--- src/rtl/decimal_entry_to_bin.sv ---
// Decimal keypad entry (up to three digits) converted to a binary operand,
// with an active-low 7-segment echo of the digits typed so far.
module decimal_entry_to_bin #(
    parameter int VAL_W     = 7,
    parameter int MAX_VALUE = 127
) (
    input  logic             CLOCK_50,
    input  logic             reset,
    input  logic [3:0]       SW,
    input  logic             digit_key,
    input  logic             enter_key,
    input  logic             clear,
    output logic [VAL_W-1:0] LEDR,
    output logic             value_valid,
    output logic             error,
    output logic [6:0]       HEX0,
    output logic [6:0]       HEX1,
    output logic [6:0]       HEX2
);

    typedef enum logic [1:0] {
        S_IDLE  = 2'd0,
        S_ENTRY = 2'd1,
        S_DONE  = 2'd2,
        S_ERROR = 2'd3
    } state_t;

    localparam logic [9:0] MAX_ACC   = 10'(MAX_VALUE);
    localparam logic [6:0] SEG_BLANK = 7'b1111111;
    localparam logic [6:0] SEG_E     = 7'b0000110;

    function automatic logic [6:0] seg7(input logic [3:0] d);
        logic [6:0] s;
        case (d)
            4'd0:    s = 7'b1000000;
            4'd1:    s = 7'b1111001;
            4'd2:    s = 7'b0100100;
            4'd3:    s = 7'b0110000;
            4'd4:    s = 7'b0011001;
            4'd5:    s = 7'b0010010;
            4'd6:    s = 7'b0000010;
            4'd7:    s = 7'b1111000;
            4'd8:    s = 7'b0000000;
            4'd9:    s = 7'b0010000;
            default: s = SEG_BLANK;
        endcase
        return s;
    endfunction

    state_t           state_q, state_d;
    logic [9:0]       acc_q, acc_d;
    logic [1:0]       cnt_q, cnt_d;
    logic [3:0]       d0_q, d0_d, d1_q, d1_d, d2_q, d2_d;
    logic             dk_q, ek_q;
    logic [VAL_W-1:0] ledr_q, ledr_d;
    logic             vv_q, vv_d, err_q, err_d;
    logic [6:0]       hex0_q, hex0_d, hex1_q, hex1_d, hex2_q, hex2_d;
    logic             dig_ev, ent_ev;

    assign dig_ev = digit_key & ~dk_q;
    assign ent_ev = enter_key & ~ek_q;

    // State register; the key-edge flops survive a soft clear.
    always_ff @(posedge CLOCK_50) begin
        if (reset) begin
            state_q <= S_IDLE;
            acc_q   <= 10'd0;
            cnt_q   <= 2'd0;
            d0_q    <= 4'd0;
            d1_q    <= 4'd0;
            d2_q    <= 4'd0;
            dk_q    <= 1'b0;
            ek_q    <= 1'b0;
            ledr_q  <= '0;
            vv_q    <= 1'b0;
            err_q   <= 1'b0;
            hex0_q  <= SEG_BLANK;
            hex1_q  <= SEG_BLANK;
            hex2_q  <= SEG_BLANK;
        end else begin
            state_q <= state_d;
            acc_q   <= acc_d;
            cnt_q   <= cnt_d;
            d0_q    <= d0_d;
            d1_q    <= d1_d;
            d2_q    <= d2_d;
            dk_q    <= digit_key;
            ek_q    <= enter_key;
            ledr_q  <= ledr_d;
            vv_q    <= vv_d;
            err_q   <= err_d;
            hex0_q  <= hex0_d;
            hex1_q  <= hex1_d;
            hex2_q  <= hex2_d;
        end
    end

    // Next-state and datapath; a digit event shadows a simultaneous enter.
    always_comb begin
        state_d = state_q;
        acc_d   = acc_q;
        cnt_d   = cnt_q;
        d0_d    = d0_q;
        d1_d    = d1_q;
        d2_d    = d2_q;
        ledr_d  = ledr_q;
        if (clear) begin
            state_d = S_IDLE;
            acc_d   = 10'd0;
            cnt_d   = 2'd0;
            ledr_d  = '0;
        end else begin
            case (state_q)
                S_IDLE, S_DONE: begin
                    if (dig_ev) begin
                        if (SW <= 4'd9) begin
                            state_d = S_ENTRY;
                            acc_d   = {6'd0, SW};
                            cnt_d   = 2'd1;
                            d0_d    = SW;
                            d1_d    = 4'd0;
                            d2_d    = 4'd0;
                        end else begin
                            state_d = S_ERROR;
                        end
                    end else begin
                        state_d = state_q;
                    end
                end
                S_ENTRY: begin
                    if (dig_ev) begin
                        if ((SW <= 4'd9) && (cnt_q < 2'd3)) begin
                            acc_d = (acc_q * 10'd10) + {6'd0, SW};
                            cnt_d = cnt_q + 2'd1;
                            d2_d  = d1_q;
                            d1_d  = d0_q;
                            d0_d  = SW;
                        end else begin
                            state_d = S_ERROR;
                        end
                    end else if (ent_ev) begin
                        if (acc_q <= MAX_ACC) begin
                            state_d = S_DONE;
                            ledr_d  = acc_q[VAL_W-1:0];
                        end else begin
                            state_d = S_ERROR;
                        end
                    end else begin
                        state_d = S_ENTRY;
                    end
                end
                S_ERROR: state_d = S_ERROR;
                default: state_d = S_IDLE;
            endcase
        end
    end

    // Registered outputs derived from the upcoming state.
    always_comb begin
        vv_d   = (state_d == S_DONE);
        err_d  = (state_d == S_ERROR);
        hex0_d = SEG_BLANK;
        hex1_d = SEG_BLANK;
        hex2_d = SEG_BLANK;
        if (state_d == S_ERROR) begin
            hex0_d = SEG_E;
        end else begin
            hex0_d = (cnt_d > 2'd0) ? seg7(d0_d) : SEG_BLANK;
            hex1_d = (cnt_d > 2'd1) ? seg7(d1_d) : SEG_BLANK;
            hex2_d = (cnt_d > 2'd2) ? seg7(d2_d) : SEG_BLANK;
        end
    end

    assign LEDR        = ledr_q;
    assign value_valid = vv_q;
    assign error       = err_q;
    assign HEX0        = hex0_q;
    assign HEX1        = hex1_q;
    assign HEX2        = hex2_q;

endmodule
--- config.mk ---
export PLATFORM = ihp-sg13g2
export DESIGN_NAME = decimal_entry_to_bin
export DESIGN_NICKNAME = d
export VERILOG_FILES = /design/src/rtl/decimal_entry_to_bin.sv
export SDC_FILE = /design/constraint.sdc
export NUM_CORES = 1
export LEC_CHECK = 0
export BUFFER_PORTS_ARGS = -buffer_cell sg13g2_buf_2
export CAP_MARGIN = 10
export CORE_UTILIZATION = 30
export CTS_CLUSTER_DIAMETER = 100
export DETAILED_ROUTE_END_ITERATION = 12
export SYNTH_ARGS = -nofsm -noshare
export SYNTH_HDL_FRONTEND = slang
export SYNTH_SLANG_ARGS = --single-unit
--- constraint.sdc ---
create_clock -name CLOCK_50 -period 1.6 [get_ports CLOCK_50]
set_clock_uncertainty 0.05 [all_clocks]
set_input_delay 0.08 -clock CLOCK_50 [delete_from_list [all_inputs] [get_ports CLOCK_50]]
set_output_delay 0.08 -clock CLOCK_50 [all_outputs]
set_load 0.05 [all_outputs]
==> impl_metrics.toml, run 1 <==
[pwr]
switching_share = 0.1667
max-vdd-ir-drop_v = 0.01039
power.density_nw_per_um2 = 493.2
combPwrFrac = 0.055
p_int_mw = 3.510
power.share.clock = 0.486
p_sw_uw = 702.4
leakagePower_nw = 889.2
seq_power_share = 0.459

[global_route]
grt_pass1_vias = 3398
antenna_found_initial = 0
grt_pass1_wl_um = 20700
grt_usage = 0.05266
grt_max_degree = 17
grt_overflow = 0

[logic_synthesis]
yosys.cell_types.count = 33
syn_inst = 450
ys_seq_area_frac = 0.4261
synth_warnings = 1
netlist_area_um2 = 6670
synth_ff_type = "dfrbpq_1"
ys_seq_elements = 58
postSynthAreaPerCell_um2 = 14.82

[timing]
rsz0062_at_grt = "true"
fmax_mhz = 653.0
finalCritPeriodShare = 0.9571
relSlewSlack = 0.8911
finalCriticalPeriod_ns = 1.531
hold_viol = 0
drv_fanout = 1
worstMarginPinSlew_ns = 0.2730
drv_slew = 0
tns_ns = 0
setup_viol = 0

[worst_hold_path]
holdCritStartpoint = "SW[2]"
min_path_type = "primary input to register"

[layout]
n_antenna_cell = 0
final_cell_mix = "buf_1 (63), tiehi (58), buf_2 (56), dfrbpq_1 (54), nand2_1 (42)"
utilization = 0.3894
nets = 616
drive_gt1_frac = 0.1571
n_fill_cell = 1378
final_common_cell = "buf_1"
areaGrowthSynthToFinish_pct = 28.07

[place]
port_buffers = 38
routabilityCongestion = 0.5001
dp_hpwl_um = 10090

[floorplanning]
fp-row-count = 39
die-area_um2 = 33890
die_w_um = 184.1
ios = 39
die_h_um = 184.1
coreArea_um2 = 21940
start_util = 0.3041
taps = 0

[setup_path]
cp.required_ns = 1.72
worstSetupStartpoint = "state_q[0]"
rr_startpoint = "state_q[0]"
cp-end-kind = "register"
crit_fanout = 7
arrival_ns = 1.65
worstSetupPathType = "register to register"
worst_setup_path_start_kind = "register"

[detailed_routing]
vias = 3530
antenna_left = 0
wirelength_um = 13160
via_per_inst = 5.777
drc = 0
wire_per_inst_um = 21.53
drtIter0Drc = 221
dr.pass1.iters = 4

[clock_network]
clock_path_buffers = 2
clkSinkCount = 58
ctsRootBufferMaster = "buf_8"
htreeDepth = 4
clock_latency_ns = 0.29
cts_buffers = 17
clk_pin_slew_worst_paths_ns = 0.03
cts_tree = "built"

[outcome]
status = "finished, violations left"
violations = "fanout limit"

[flow_run]
drv_cap = 0
==> kinds of logic (layout without fill, tap and decap cells) <==
family | count (synthesis) | count (layout) | share of synthesized area
and+or+nand+nor | 197 | 197 | 0.2606
buffers and inverters | 62 | 166 | 0.08189
DFF | 58 | 58 | 0.4261
xor gates and xnor gates | 19 | 19 | 0.04135
muxes | 7 | 7 | 0.01904
other | 1 | 58 | 0.001088
AOI/OAI and AO/OA | 106 | 106 | 0.1699
==> flip-flops by register name (all words and copies together) (netlist names) <==
name	cells
d1_q	4
HEX0	7
value_valid	1
error	1
HEX1	7
acc_q	10
state_q	2
dk_q	1
d2_q	4
d0_q	4
LEDR	7
ek_q	1
HEX2	7
cnt_q	2
==> cell usage after synthesis, types with 4 or more instances <==
| library cell | n | area, um2 |
|---|---|---|
| a21oi_2 | 4 | 58.06 |
| nand3_1 | 15 | 136.1 |
| buf_2 | 14 | 127.0 |
| a21oi_1 | 24 | 217.7 |
| a21o_1 | 14 | 177.8 |
| nand2b_1 | 16 | 145.2 |
| and2_1 | 11 | 99.79 |
| a22oi_1 | 22 | 238.7 |
| o21ai_1 | 31 | 281.2 |
| xnor2_1 | 15 | 217.7 |
| nor3_1 | 16 | 145.2 |
| nand2_1 | 43 | 312.1 |
| and3_1 | 7 | 88.91 |
| buf_4 | 7 | 101.6 |
| or2_1 | 14 | 127.0 |
| mux2_1 | 7 | 127.0 |
| nand4_1 | 4 | 43.55 |
| a221oi_1 | 11 | 159.7 |
| nand3b_1 | 6 | 76.20 |
| inv_1 | 16 | 87.09 |
| dfrbpq_1 | 58 | 2841 |
| buf_1 | 22 | 159.7 |
| xor2_1 | 4 | 58.06 |
| nor2b_1 | 15 | 136.1 |
| nor2_1 | 37 | 268.5 |
==> stage by stage <==
| stage | total power, mW | hold WS, ns | cells | setup WS (ns) | cell area [um2] |
|---|---|---|---|---|---|
| after CTS | 4.240 | 0.01745 | 592 | 0.002386 | 8317 |
| after detailed placement | 2.161 | 0.2066 | 566 | 0.01080 | 7486 |
| after global routing | 4.346 | 0.04165 | 611 | -0.04740 | 8542 |
| final | 4.213 | 0.04261 | 611 | 0.06863 | 8542 |
| after global placement | 2.157 | 0.2017 | 566 | 0.06354 | 7486 |
| after floorplan | 2.107 | 0.1201 | 507 | 0.1422 | 7083 |
==> cell type report <==
type	count	area, um2	area share
sequential	58	2849	0.3335
inverter	16	88.91	0.01041
clock inverter	6	32.66	0.003823
clock buffer	17	749.3	0.08772
multi-input combinational	329	3288	0.3849
timing repair buffer	127	1114	0.1304
tie	58	420.9	0.04928
==> repair_timing <==
item / CTS / global route
resized for setup: 0 / 24
pin swaps: 1 / 19
hold buffers: 3 / 0
endpoints found under the setup margin: 1 / 23
setup buffers: 0 / 19
endpoints found under the hold margin: 3 / 0
==> power by group through the flow <==
stage	sequential [mW]	combinational [mW]	clock [mW]
finish	1.93	0.232	2.05
global route	1.93	0.256	2.16
CTS	1.93	0.220	2.09
detailed placement	1.95	0.214	0
global placement	1.95	0.211	0
floorplan	1.96	0.145	0
==> path summary, 6_finish.rpt <==
kind         endpoint  slack, ns  cells after the start
max reg2reg   HEX1[0]       0.07                      8
min          acc_q[2]       0.04                      4
max           HEX1[0]       0.07                      8
min reg2reg   LEDR[4]       0.24                      2
==> critical path: stages (launching register included) <==
cell,delay (ns)
dfrbpq_1,0.23
nor2b_2,0.15
and4_1,0.24
and2_2,0.18
a22oi_1,0.13
buf_1,0.11
mux2_1,0.13
a22oi_1,0.08
or2_1,0.12
==> per-layer routing <==
metal | wire length [um] | GRT usage | part of all wire | up-vias
Metal2 | 6972 | 0.1327 | 0.53 | 1581
Metal5 | 8 | 0 | 0.00061 | -
Metal1 | - | - | - | 1842
Metal3 | 5625 | 0.08291 | 0.43 | 105
Metal4 | 549 | 0.0002649 | 0.042 | 2
(Power assumes the default switching activity.)
==> run 2, diff against run 1 <==
Settings changed: CAP_MARGIN 10 to 40, CORE_MARGIN set to 25, CTS_CLUSTER_SIZE set to 8.
==> impl_metrics.toml, run 2 (synthesis gave the netlist of run 1 again) <==
[place]
pre_cts_slack_ns = -0.009226
port_buffers = 38
dp_hpwl_um = 10320
post_dp_cell_area_um2 = 7510
routabilityCongestion = 0.5112

[timing]
fmax_mhz = 636.2
layout_setup_ws_ns = 0.02819
finalCritPeriodShare = 0.9824
hold_viol = 0
setup_viol = 0
relSlewSlack = 0.8901
rsz0062_at_grt = "true"
worstMarginPinSlew_ns = 0.2756
drv_slew = 0
drv_fanout = 1
finalCriticalPeriod_ns = 1.572

[pwr]
max-vdd-ir-drop_v = 0.02064
power.density_nw_per_um2 = 499.5
leakagePower_nw = 886.8

[global_route]
grt_pass1_vias = 3422
grtUsagemetal3 = 0.06944
gr-usage-metal4 = 0.001014
top_usage_layer = "Metal2"
use_metal2 = 0.1184
grt_max_degree = 17
grt_usage = 0.04584
grt_pass1_wl_um = 20980
antenna_found_initial = 0
grt_overflow = 0

[clock_network]
clkSinkCount = 58
ctsRootBufferMaster = "buf_8"
cts_buffers = 17
clock_latency_ns = 0.29
clock_path_buffers = 2
cts_tree = "built"
clk_pin_slew_worst_paths_ns = 0.03
htreeDepth = 4

[floorplanning]
taps = 0
coreArea_um2 = 21870
ios = 39
die_h_um = 199.1
start_util = 0.3050
die-area_um2 = 39640
die_w_um = 199.1
fp-row-count = 39

[layout]
final_common_cell = "buf_1"
drive_gt1_frac = 0.1386
top_register = "acc_q"
utilization = 0.3869
areaGrowthSynthToFinish_pct = 26.82
final_cell_mix = "buf_1 (63), tiehi (58), dfrbpq_1 (57), buf_2 (54), nand2_1 (43)"
largest_register_ffs = 10
n_antenna_cell = 0
design_area_um2 = 8459
nets = 611

[detailed_routing]
drc = 0
drtIter0Drc = 308
vias = 3490
dr.pass1.iters = 4
via_per_inst = 5.759
wire_per_inst_um = 22.09
wirelength_um = 13380
antenna_left = 0

[setup_path]
crit_slowest_cell = "dfrbpq_1"
path_cells = "a21o_1 > a221oi_1 > nand2_2 > buf_2 > a22oi_1 > buf_1 > xnor2_1 > a22oi_1 > or2_1"
cpMostUsedCell = "a22oi_1"
worst_setup_path_start_kind = "register"
cp.required_ns = 1.72
crit_fanout = 8
arrival_ns = 1.69
slowest_delay_ns = 0.18
cp-end-kind = "register"
worstSetupPathType = "register to register"

[outcome]
status = "finished, violations left"
violations = "fanout limit"

[flow_run]
drv_cap = 0

[worst_hold_path]
min_path_type = "primary input to register"
run 2: cell count changes in the layout (fill, tap and decap cells not counted), sizes merged:
cell / change
buf: -6
dlygate4sd3: +1
run 2: area by class of cell:
type | count | area, um2
Fill cell | 1371 | 13410
Timing Repair Buffer | 122 | 1036
Inverter | 16 | 87.09
Tie cell | 58 | 420.9
Multi-Input combinational cell | 329 | 3290
Clock inverter | 6 | 32.66
Sequential cell | 58 | 2843
Clock buffer | 17 | 749.3
run 2: stage by stage:
| stage | TNS (ns) | hold WS, ns | power (mW) | instances |
|---|---|---|---|---|
| 6_report | 0 | 0.09576 | 4.225 | 606 |
| 5_1_grt | -0.3588 | 0.1126 | 4.352 | 606 |
| 4_1_cts | 0 | 0.07797 | 4.254 | 597 |
| 3_5_place_dp | -0.009630 | 0.1837 | 2.162 | 570 |
| 3_3_place_gp | 0 | 0.1904 | 2.158 | 570 |
| 2_1_floorplan | 0 | 0.1201 | 2.107 | 507 |
run 2: repair_timing:
item | in CTS | in global routing
hold endpoints to repair | 4 | 0
resized for setup | 0 | 13
setup endpoints to repair | 0 | 23
hold buffers | 4 | 0
setup buffers | 0 | 9
run 2: worst paths after layout:
kind	from	depth (start not counted)	slack [ns]	to
setup reg to reg	cnt_q[1]	9	0.03	HEX1[1]
hold reg to reg	acc_q[9]	2	0.24	acc_q[9]
hold / removal	clear	3	0.1	acc_q[0]
setup / recovery	cnt_q[1]	9	0.03	HEX1[1]
run 2: routing by layer:
layer / vias to the layer above / wire length (um)
Metal4: 4 / 492
Metal1: 1831 / -
Metal2: 1558 / 7252
Metal3: 97 / 5618
Metal5: - / 20
run 2: report_power, final:
group / internal (mW) / switching (mW)
clock: 1.50 / 0.560
sequential: 1.92 / 0.0106
combinational: 0.0820 / 0.146
total: 3.51 / 0.717
run 2: critical path, delay by kind of cell (launching register included):
| kind | cells | cell delay, ns |
|---|---|---|
| buf+inv | 2 | 0.24 |
| compound gates | 4 | 0.56 |
| flops | 1 | 0.18 |
| xor+xnor | 1 | 0.12 |
| simple gates | 2 | 0.29 |
